<file path="src/rtl/vga_fb_arbiter.sv">
// Purpose: shares one framebuffer RAM port between display fetch, a single-word writer and a frame-clear engine.
// Latency: fetch issued 2 pixels ahead of the beam; writer sees ram_we in the request cycle, wr_ack one cycle later.
// Backpressure: display fetch always wins; writer and clear stall on fetch slots, writer is not served while clearing.
module vga_fb_arbiter #(
    parameter int SCREEN_X = 1368,
    parameter int SCREEN_Y = 768,
    parameter int H_PERIOD = 1801,
    parameter int V_PERIOD = 796,
    parameter int FB_W     = 171,
    parameter int FB_H     = 96
) (
    input  logic        clk,
    input  logic        rst,
    input  logic [10:0] posX,
    input  logic [10:0] posY,
    output logic [2:0]  pixel,
    output logic [14:0] ram_addr,
    output logic        ram_we,
    output logic [2:0]  ram_wdata,
    input  logic [2:0]  ram_rdata,
    input  logic        wr_req,
    input  logic [14:0] wr_addr,
    input  logic [2:0]  wr_data,
    output logic        wr_ack,
    output logic        wr_err,
    input  logic        clr_req,
    input  logic [2:0]  clr_color,
    output logic        clr_busy,
    output logic        frame_start
);

    localparam int FB_SIZE = FB_W * FB_H;

    typedef enum logic [1:0] {IDLE, ACK, CLEAR} state_t;

    state_t      state;
    logic [14:0] clrCnt;
    logic [2:0]  clrColorQ;
    logic        fetchQ;
    logic [2:0]  pixReg;

    logic [11:0] txSum;
    logic [11:0] tySum;
    logic [10:0] tx;
    logic [10:0] ty;
    logic        fetch;
    logic [14:0] fetchAddr;
    logic        wrInRange;

    // Look two pixels ahead so RAM read data lands in the pixel register just as the beam enters the cell.
    always_comb begin
        txSum = {1'b0, posX} + 12'd2;
        tySum = {1'b0, posY};
        if (txSum >= 12'(H_PERIOD)) begin
            txSum = txSum - 12'(H_PERIOD);
            tySum = tySum + 12'd1;
        end
        if (tySum >= 12'(V_PERIOD)) begin
            tySum = 12'd0;
        end
        tx = txSum[10:0];
        ty = tySum[10:0];
    end

    assign fetch     = (tx < 11'(SCREEN_X)) && (ty < 11'(SCREEN_Y)) && (tx[2:0] == 3'd0);
    assign fetchAddr = 15'(ty[10:3]) * 15'(FB_W) + 15'(tx[10:3]);
    assign wrInRange = (wr_addr < 15'(FB_SIZE));

    // RAM port mux: fetch owns the port in its slot, otherwise the writer (IDLE) or the clear engine drives it.
    always_comb begin
        ram_we    = 1'b0;
        ram_addr  = 15'd0;
        ram_wdata = 3'd0;
        if (fetch) begin
            ram_addr = fetchAddr;
        end else if (!rst) begin
            case (state)
                IDLE: begin
                    if (!clr_req && wr_req && wrInRange) begin
                        ram_we    = 1'b1;
                        ram_addr  = wr_addr;
                        ram_wdata = wr_data;
                    end
                end
                CLEAR: begin
                    ram_we    = 1'b1;
                    ram_addr  = clrCnt;
                    ram_wdata = clrColorQ;
                end
                default: begin
                    ram_we = 1'b0;
                end
            endcase
        end
    end

    // Writer / clear sequencer with registered ack, error and busy flags.
    always_ff @(posedge clk) begin
        if (rst) begin
            state     <= IDLE;
            clrCnt    <= 15'd0;
            clrColorQ <= 3'd0;
            wr_ack    <= 1'b0;
            wr_err    <= 1'b0;
            clr_busy  <= 1'b0;
        end else begin
            wr_ack <= 1'b0;
            wr_err <= 1'b0;
            case (state)
                IDLE: begin
                    if (clr_req) begin
                        state     <= CLEAR;
                        clrCnt    <= 15'd0;
                        clrColorQ <= clr_color;
                        clr_busy  <= 1'b1;
                    end else if (wr_req && !fetch) begin
                        state  <= ACK;
                        wr_ack <= 1'b1;
                        wr_err <= !wrInRange;
                    end
                end
                ACK: begin
                    // A clear requested while acking is taken straight after the ack cycle.
                    if (clr_req) begin
                        state     <= CLEAR;
                        clrCnt    <= 15'd0;
                        clrColorQ <= clr_color;
                        clr_busy  <= 1'b1;
                    end else begin
                        state <= IDLE;
                    end
                end
                CLEAR: begin
                    if (!fetch) begin
                        if (clrCnt == 15'(FB_SIZE - 1)) begin
                            state    <= IDLE;
                            clrCnt   <= 15'd0;
                            clr_busy <= 1'b0;
                        end else begin
                            clrCnt <= clrCnt + 15'd1;
                        end
                    end
                end
                default: begin
                    state <= IDLE;
                end
            endcase
        end
    end

    // Capture read data one cycle after the fetch address was presented.
    always_ff @(posedge clk) begin
        if (rst) begin
            fetchQ <= 1'b0;
            pixReg <= 3'd0;
        end else begin
            fetchQ <= fetch;
            if (fetchQ) begin
                pixReg <= ram_rdata;
            end
        end
    end

    assign pixel       = ((posX < 11'(SCREEN_X)) && (posY < 11'(SCREEN_Y))) ? pixReg : 3'd0;
    assign frame_start = (posX == 11'd0) && (posY == 11'd0);

endmodule
</file>
<file path="config.mk">
export PLATFORM = ihp-sg13g2
export DESIGN_NAME = vga_fb_arbiter
export DESIGN_NICKNAME = d
export VERILOG_FILES = /design/src/rtl/vga_fb_arbiter.sv
export SDC_FILE = /design/constraint.sdc
export NUM_CORES = 1
export LEC_CHECK = 0
export BUFFER_PORTS_ARGS = -buffer_cell sg13g2_buf_2
export CAP_MARGIN = 10
export CORE_ASPECT_RATIO = 1.4
export CORE_UTILIZATION = 58
export CTS_BUF_LIST = sg13g2_buf_4 sg13g2_buf_8 sg13g2_buf_16
export DETAILED_ROUTE_END_ITERATION = 7
export PLACE_DENSITY = 0.8
export SLEW_MARGIN = 20
export SYNTH_ARGS = -nofsm -noshare
export SYNTH_HDL_FRONTEND = slang
export SYNTH_SLANG_ARGS = --single-unit
</file>
<file path="constraint.sdc">
create_clock -name clk -period 3.05 [get_ports clk]
set_input_delay 0.305 -clock clk [delete_from_list [all_inputs] [get_ports clk]]
set_output_delay 0.305 -clock clk [all_outputs]
set_load 0.005 [all_outputs]
</file>
==> results.ini, run 1 <==
[worst_setup_path]
startpoint_type=input pin
crit_path_frequent_cell=buf_2
path_cells=buf_16 -> or4_1 -> nor3_2 -> buf_2 -> buf_2 -> nor4_2 -> or4_1 -> and3_1 -> or2_1 -> o21ai_1 -> nand3_1 -> a221oi_1 -> nand3b_1 -> nand3_1 -> buf_4 -> buf_1 -> nand2b_1 -> nand4_1 -> buf_2
worstPathRequired_ps=2740
end_kind=primary output
timing.reg2reg.setup_slack_ps=1570
rr_worst_depth=8
cp.arrival_ps=2740
cpPeakStageDelay_ps=280
slowest_stage=or4_1
path_max_fanout=6
crit_type=in -> out

[drt]
vias_per_cell=6.78
drtIter0Drc=758
drt_first_pass_iters=5
final_antenna_net_count=0
vias=6765
routed_wl_mm=24.1
drc=0
wire_per_inst_um=24.2

[logic_synthesis]
yosysTopAreaCellShare_pct=15.1
avgSynthCellArea_um2=11.3
synth_largest_area_cell=dfrbpq_1
yosys.cell_count.top_type=nand2_1
synthFlopType=dfrbpq_1
yosysSeqAreaShare_pct=15.1
yosys-top-cells-count=nand2_1 (70), nor2_1 (67), a21oi_1 (64), buf_1 (63), o21ai_1 (55)
synthCells=772
synthDistinctLibCells=33
synth_area_leaders=dfrbpq_1 (15%), xnor2_1 (7.6%), a21oi_1 (6.6%), nand2_1 (5.8%), o21ai_1 (5.7%)
ys_warn_count=1
synth_area_um2=8740
synth_seq_cells=27

[outcome]
outcome=completed

[global_route]
antenna_found_initial=0
grt_pass1_vias=5797
grt_max_degree=9
grtUsageTotal_pct=11.9
grt_pass1_wl_mm=35.7
overflow=0

[cells_and_area]
drive_gt1_share_pct=17.9
area_delta_synth_final_pct=27.1
fin_util_pct=75.0
fillers=712
num_antenna_cells=0
seq_area_um2=1320
fin_nets=1049
multi_input_area_um2=6830

[timing]
setup_violations=0
maxSlewViolCount=0
timing.slew.headroom_pct=82.7
drv_fanout=0
period_minus_slack_ps=3050
rsz0062_at_grt=yes
max_freq_mhz=328
hold_viol=0
fin_skew_ps=3.93
fin_crit_sh_pct=100
worst_pin_slew_ps=434

[floorplan]
std_cell_rows=38
die_x_um=139
nWellTaps=0
core_area_um2=14800
io_pins=76
die_height_um=180
initial_core_util_pct=59.0
dieArea_um2=25000

[cts]
cts_buffers=5
clkLatencyLatePin_ps=150
htree_num_levels=2
cts_tree=done
clockBufferDepth=2
clockRootBuffer=buf_8
path_clk_slew_ps=30
clock-sinks=27

[power_and_ir_drop]
power_density_nw_per_um2=114
ir_worst_vdd_v=0.00317
p_total_uw=1260
power_leakage_uw=0.296

[min_path]
whs_path_depth=2
min-delay-path-class=reg -> reg

[placement]
dpl.hpwl_mm=18.8
port-buffer-count=75
gp_congestion=0.532

[run]
cap_violations=0

## power by group
part           switching, uW  internal (uW)  total (uW)
Clock                   91.7            122         214
Combinational            311            245         556
Sequential              3.80            489         493
## repair_timing
item	4_1_cts	5_1_grt
setup buffers	17	67
pin swaps	13	58
hold buffers	0	0
gates cloned	0	0
resized for setup	12	67
setup endpoints to repair	6	9
## placed cells by master (no fill, tap or decap), drive strengths merged
cell,netlist,routed
a21o,21,21
a21oi,65,65
a221oi,21,21
a22oi,30,30
and2,24,24
and3,13,13
and4,9,9
buf,86,285
dfrbpq,27,27
inv,17,18
mux2,11,11
nand2,70,70
nand2b,14,14
nand3,36,36
nand3b,9,9
nand4,24,24
nor2,69,69
nor2b,14,14
nor3,25,25
nor4,32,32
o21ai,55,55
or2,19,19
or3,10,10
or4,11,11
tiehi,1,27
xnor2,46,46
xor2,13,13
## path summary, 6_finish.rpt
path	startpoint	end
min	clrColorQ[2]	clrColorQ[2]
max	posX[6]	ram_addr[13]
min reg2reg	clrColorQ[2]	clrColorQ[2]
max reg2reg	clrCnt[0]	clrCnt[11]
## final cells by class
cell class              instances  share of cell area [%]
tie cells                      27                    1.76
flip-flops and latches         27                    11.9
multi-input cells             641                    61.5
clock inverters                 1                  0.0490
repair buffers                280                    22.9
inverters                      17                   0.849
clock buffers                   5                    1.06
## sequential cells by signal (all words and copies together), names as in the netlist
name and cells:
clr_busy 1, wr_err 1, clrColorQ 3, wr_ack 1, pixReg 3, fetchQ 1, clrCnt 15, state 2
## critical path, delay by kind of cell
kind,cells,cell delay [ps]
AND/OR/NAND/NOR,11,1520
AO/OA/AOI/OAI,2,340
buffers and inverters,6,590
## metal layers
metal / track usage, % / vias up / routed length (um)
Metal1: - / 3212 / -
Metal2: 34.6 / 3039 / 12100
Metal3: 14.5 / 514 / 8650
Metal4: 1.29 / 0 / 3410
Metal5: 0 / - / 0
## kinds of logic after synthesis
family	synth area share [%]
buf+inv	9.11
mux	2.28
xor+xnor	9.80
compound gates	22.8
flops	15.1
other cells	0.0830
simple gates	40.8
## stage by stage
stage | std cells | hold WS [ps] | cell area [um2] | setup WS, ps | setup TNS [ps]
after global routing | 998 | 330 | 11100 | -133 | -725
after detailed placement | 908 | 294 | 9890 | -168 | -654
after floorplan | 798 | 279 | 8930 | 377 | 0
final | 998 | 303 | 11100 | 0.643 | 0
after CTS | 931 | 303 | 10200 | 1.80 | 0
after global placement | 908 | 288 | 9890 | -20.0 | -30.2
Power figures use the tool's default switching activity.
==> run 2, diff against run 1 <==
RECOVER_POWER = 25   (was unset)
==> run 2 against run 1 <==
Compared with the run above:
- clock power barely moved
- global-route usage did not move
- clock-buffer cell count did not move
- total power barely moved
- sequential power barely moved
- clock skew barely moved
- maximum frequency barely moved
- utilization fell by 0.061 points
- cell count did not move
- hold slack barely moved
==> results.ini, run 2 (synthesis gave the netlist of run 1 again) <==
[outcome]
outcome=completed  ; unchanged

[timing]
worst_pin_slew_ps=434  ; about the same
tns_ps=0  ; unchanged
maxSlewViolCount=0  ; unchanged
timing.slew.headroom_pct=82.7  ; about the same
rsz0062_at_grt=yes  ; unchanged
setup_violations=0  ; unchanged
period_minus_slack_ps=3050  ; about the same
hold_viol=0  ; unchanged
drv_fanout=0  ; unchanged
max_freq_mhz=328  ; about the same
setup_ws_ps=2.14  ; was 0.643 ps
fin_skew_ps=3.93  ; about the same
fin_crit_sh_pct=99.9  ; was 100%

[cts]
htree_num_levels=2  ; unchanged
clockBufferDepth=2  ; unchanged
cts_buffers=5  ; unchanged
clockRootBuffer=buf_8  ; unchanged
cts_tree=done  ; unchanged
path_clk_slew_ps=30  ; about the same
clkLatencyLatePin_ps=150  ; about the same
clock-sinks=27  ; unchanged

[placement]
port-buffer-count=75  ; unchanged
placed_area_um2=9890  ; unchanged
dpl.hpwl_mm=18.8  ; unchanged
dpl_worst_slack_ps=-168  ; unchanged
gp_congestion=0.532  ; unchanged
placed_cells=908  ; unchanged

[drt]
drtIter0Drc=770  ; was 758
vias=6771  ; was 6765
wl_metal2_mm=12.1  ; about the same
wl_metal4_mm=3.39  ; was 3.41 mm
drt_first_pass_iters=5  ; unchanged
highest_layer=Metal4  ; unchanged
final_antenna_net_count=0  ; unchanged
metal3WireLength_mm=8.64  ; was 8.65 mm
vias_per_cell=6.78  ; about the same
routed_wl_mm=24.1  ; about the same
drc=0  ; unchanged
wire_per_inst_um=24.2  ; about the same

[cells_and_area]
area_delta_synth_final_pct=27.0  ; was 27.1%
final_common_cell=buf_1  ; unchanged
top_register=clrCnt  ; unchanged
largest_reg_flops=15  ; unchanged
fin_nets=1049  ; unchanged
num_antenna_cells=0  ; unchanged
final_area_um2=11100  ; about the same
fillers=715  ; was 712
instances_no_fill=998  ; unchanged
drive_gt1_share_pct=17.4  ; was 17.9%
final_cell_mix=buf_1 (159), buf_2 (97), nand2_1 (68)  ; was buf_1 (154), buf_2 (102), nand2_1 (68)
largestRegisters=clrCnt x15, clrColorQ x3, pixReg x3  ; unchanged

[floorplan]
die_height_um=180  ; unchanged
dieArea_um2=25000  ; unchanged
die_x_um=139  ; unchanged
nWellTaps=0  ; unchanged
initial_core_util_pct=59.0  ; unchanged
core_area_um2=14800  ; unchanged
std_cell_rows=38  ; unchanged
io_pins=76  ; unchanged

[worst_setup_path]
worstPathRequired_ps=2740  ; about the same
worstSetupStartpoint=posX[6]  ; unchanged
crit_path_frequent_cell=buf_2  ; unchanged
crit_type=in -> out  ; unchanged
startpoint_type=input pin  ; unchanged
timing.reg2reg.setup_slack_ps=1570  ; about the same
cpPeakStageDelay_ps=280  ; about the same
r2r-start=clrCnt[0]  ; unchanged
crit_buf_inv=6  ; unchanged
crit_family=simple AND/OR/NAND/NOR gates  ; unchanged
end_kind=primary output  ; unchanged
path_max_fanout=6  ; unchanged
slowest_stage=or4_1  ; unchanged
cp.arrival_ps=2740  ; about the same
path_cells=buf_16 -> or4_1 -> nor3_2 -> buf_2 -> buf_2 -> nor4_2 -> or4_1 -> and3_1 -> or2_1 -> o21ai_1 -> nand3_1 -> a221oi_1 -> nand3b_1 -> nand3_1 -> buf_4 -> buf_1 -> nand2b_1 -> nand4_1 -> buf_2  ; unchanged

[power_and_ir_drop]
power_leakage_uw=0.296  ; unchanged
power_density_nw_per_um2=114  ; about the same
ir_worst_vdd_v=0.00318  ; was 0.00317 V
p_total_uw=1260  ; about the same

[global_route]
grtUsageTotal_pct=11.9  ; unchanged
overflow=0  ; unchanged
grt_pass1_wl_mm=35.7  ; unchanged
grt_pass1_vias=5797  ; unchanged
antenna_found_initial=0  ; unchanged
grt_max_degree=9  ; unchanged

[min_path]
hp-start=clrColorQ[2]  ; unchanged
min-delay-path-class=reg -> reg  ; unchanged

[run]
cap_violations=0  ; unchanged

-- run 2: changes by cell type in the layout (fill, tap and decap cells not counted) --
cell and delta:
buf_1 +5, buf_2 -5
-- run 2: what timing repair did --
action | in CTS | in global routing
gates cloned | 0 | 0
hold buffers | 0 | 0
pin swaps | 13 | 58
setup buffers | 17 | 67
resized for setup | 12 | 67
setup endpoints to repair | 6 | 9
endpoints found under the hold margin | 0 | 0
-- run 2: worst paths after layout --
kind | end | cells after the start
max reg2reg | clrCnt[11] | 8
max | ram_addr[13] | 19
min | clrColorQ[2] | 2
min reg2reg | clrColorQ[2] | 2
-- run 2: per-layer routing --
metal   track usage (%)  vias to the layer above
Metal5                0                        -
Metal2             34.6                     3046
Metal4             1.29                        0
Metal1                -                     3211
Metal3             14.5                      514
-- run 2: per-stage QoR --
| step | utilization [%] | hold slack, ps |
|---|---|---|
| 3_5_place_dp | 66.7 | 294 |
| 3_3_place_gp | 66.7 | 288 |
| 5_1_grt | 74.9 | 330 |
| 6_report | 74.9 | 303 |
| 4_1_cts | 69.0 | 303 |
| 2_1_floorplan | - | 279 |
-- run 2: cell type report --
cell class / count / area [um2] / area share (%)
Clock buffer: 5 / 118 / 1.06
Inverter: 17 / 94.3 / 0.850
Timing Repair Buffer: 280 / 2530 / 22.8
Clock inverter: 1 / 5.44 / 0.0490
Multi-Input combinational cell: 641 / 6830 / 61.6
Sequential cell: 27 / 1320 / 11.9
Tie cell: 27 / 196 / 1.76
-- run 2: worst min-delay path: cells and delay by family, from the launching register on --
family	cells	cell delay [ps]
AND/OR/NAND/NOR	1	30
AO/OA/AOI/OAI	1	50
flip-flops	1	180
-- run 2: power by group --
group	internal, uW	switching [uW]
registers	489	3.77
clock network	122	91.8
logic	244	311
total	855	406
==> run 3, diff against run 2 <==
BUFFER_PORTS_ARGS = unset   (was -buffer_cell sg13g2_buf_2)
CTS_BUF_LIST = unset   (was sg13g2_buf_4 sg13g2_buf_8 sg13g2_buf_16)
DONT_BUFFER_PORTS = 1   (was unset)
PLACE_DENSITY = 0.74   (was 0.8)
==> run 3 against run 2 <==
Compared with the run above:
- total power decreased by 11%
- highest routed layer is now Metal5
- first-iteration DRC count down 26%
- maximum frequency increased by 2.3%
- routed wire length decreased by 11%
- via count decreased by 13%
- sequential power about the same
- largest power group is now sequential cells
==> results.ini, run 3 (synthesis gave the netlist of run 1 again) <==
[power_and_ir_drop]
ir_worst_vdd_v=0.00377  ; was 0.00318 V
power_density_nw_per_um2=120  ; was 114 nW/um2
p_total_uw=1120  ; was 1260 uW
power_leakage_uw=0.367  ; was 0.296 uW

[timing]
max_freq_mhz=336  ; was 328 MHz
maxSlewViolCount=0  ; unchanged
tns_ps=0  ; unchanged
fin_skew_ps=1.67  ; was 3.93 ps
hold_viol=0  ; unchanged
period_minus_slack_ps=2980  ; was 3050 ps
worst_pin_slew_ps=429  ; was 434 ps
setup_violations=0  ; unchanged
drv_fanout=0  ; unchanged
timing.slew.headroom_pct=82.9  ; was 82.7%
fin_crit_sh_pct=97.6  ; was 99.9%

[cells_and_area]
seq_area_um2=1320  ; unchanged
instances_no_fill=828  ; was 998
fin_util_pct=62.9  ; was 74.9%
fin_nets=879  ; was 1049
top_register=clrCnt  ; unchanged
final_cell_mix=buf_1 (91), nand2_1 (69), nor2_1 (63)  ; was buf_1 (159), buf_2 (97), nand2_1 (68)
num_antenna_cells=0  ; unchanged
area_delta_synth_final_pct=6.68  ; was 27.0%
final_common_cell=buf_1  ; unchanged
drive_gt1_share_pct=6.04  ; was 17.4%
largest_reg_flops=15  ; unchanged
largestRegisters=clrCnt x15, clrColorQ x3, pixReg x3  ; unchanged
fillers=875  ; was 715
multi_input_area_um2=6730  ; was 6830 um2
final_area_um2=9330  ; was 11100 um2

[worst_setup_path]
startpoint_type=input pin  ; unchanged
crit_type=in -> out  ; unchanged
worstPathRequired_ps=2740  ; about the same
end_kind=primary output  ; unchanged
path_max_fanout=8  ; was 6
cp.arrival_ps=2670  ; was 2740 ps

[global_route]
grt_pass1_vias=5229  ; was 5797
grtUsageTotal_pct=11.1  ; was 11.9%
grt_max_degree=26  ; was 9
overflow=0  ; unchanged
grt_pass1_wl_mm=33.2  ; was 35.7 mm
antenna_found_initial=0  ; unchanged

[floorplan]
nWellTaps=0  ; unchanged
std_cell_rows=38  ; unchanged
initial_core_util_pct=59.0  ; unchanged
die_height_um=180  ; unchanged
core_area_um2=14800  ; unchanged
dieArea_um2=25000  ; unchanged
die_x_um=139  ; unchanged
io_pins=76  ; unchanged

[drt]
vias=5924  ; was 6771
drtIter0Drc=566  ; was 770
wire_per_inst_um=25.9  ; was 24.2 um
vias_per_cell=7.15  ; was 6.78
final_antenna_net_count=0  ; unchanged
routed_wl_mm=21.4  ; was 24.1 mm
drc=0  ; unchanged
drt_first_pass_iters=5  ; unchanged

[cts]
htree_num_levels=2  ; unchanged
clockRootBuffer=buf_8  ; unchanged
cts_buffers=5  ; unchanged
clkLatencyLatePin_ps=140  ; was 150 ps
cts_tree=done  ; unchanged
clockBufferDepth=2  ; unchanged
path_clk_slew_ps=30  ; about the same
clock-sinks=27  ; unchanged

[min_path]
min-delay-path-class=in -> reg  ; was reg -> reg

[outcome]
outcome=completed  ; unchanged

[placement]
dpl.hpwl_mm=17.5  ; was 18.8 mm
port-buffer-count=0  ; was 75
gp_congestion=0.539  ; was 0.532
placed_cells=790  ; was 908
placed_area_um2=8800  ; was 9890 um2

[run]
cap_violations=0  ; unchanged

run 3: cell types whose count changed in the layout (fill, tap and decap cells not counted), sizes merged:
cell	previous run	this run
buf	285	115
run 3: path summary, 6_finish.rpt:
check | from | end | slack (ps) | depth (start not counted)
worst min-delay path | rst | clrColorQ[0] | 210 | 1
worst min register to register | clrColorQ[1] | clrColorQ[1] | 300 | 2
worst max register to register | state[1] | clrCnt[3] | 1590 | 8
worst max-delay path | posX[1] | ram_addr[12] | 70 | 17
run 3: timing repair:
item,in CTS,in global routing
hold buffers,0,0
pin swaps,1,22
setup endpoints to repair,1,7
setup buffers,2,30
resized for setup,0,21
run 3: stage by stage:
stage,hold WS [ps],setup WS [ps]
finish,214,71.9
global route,212,-103
CTS,212,25.3
detailed placement,291,-11.0
global placement,283,93.4
floorplan,279,377
run 3: metal layers:
metal	vias to the layer above	GRT usage, %	routed length [um]
Metal5	-	0	4
Metal1	2864	-	-
Metal4	2	1.20	2290
Metal2	2702	30.8	11000
Metal3	356	14.5	8180
run 3: final cells by class:
class / instances / area share [%]
Tie cell: 27 / 2.10
Multi-Input combinational cell: 641 / 72.2
Clock inverter: 1 / 0.0584
Inverter: 17 / 0.992
Clock buffer: 5 / 1.26
Sequential cell: 27 / 14.2
Timing Repair Buffer: 110 / 9.20
run 3: worst max-delay path, stage by stage:
cell and delay (ps):
nand3_1 150, nand3_1 100, buf_4 120, buf_2 120, buf_2 120, nand4_1 160
a21o_1 170, a221oi_1 210, a221oi_1 200, buf_1 120, nor2_1 70, o21ai_1 70
and3_1 110, o21ai_1 100, nand3_1 240, or4_1 240, nand4_1 80
run 3: where the power goes:
part,switching [uW],internal [uW],total (uW)
logic,249,169,418
registers,4.27,489,494
clock network,84.5,122,207
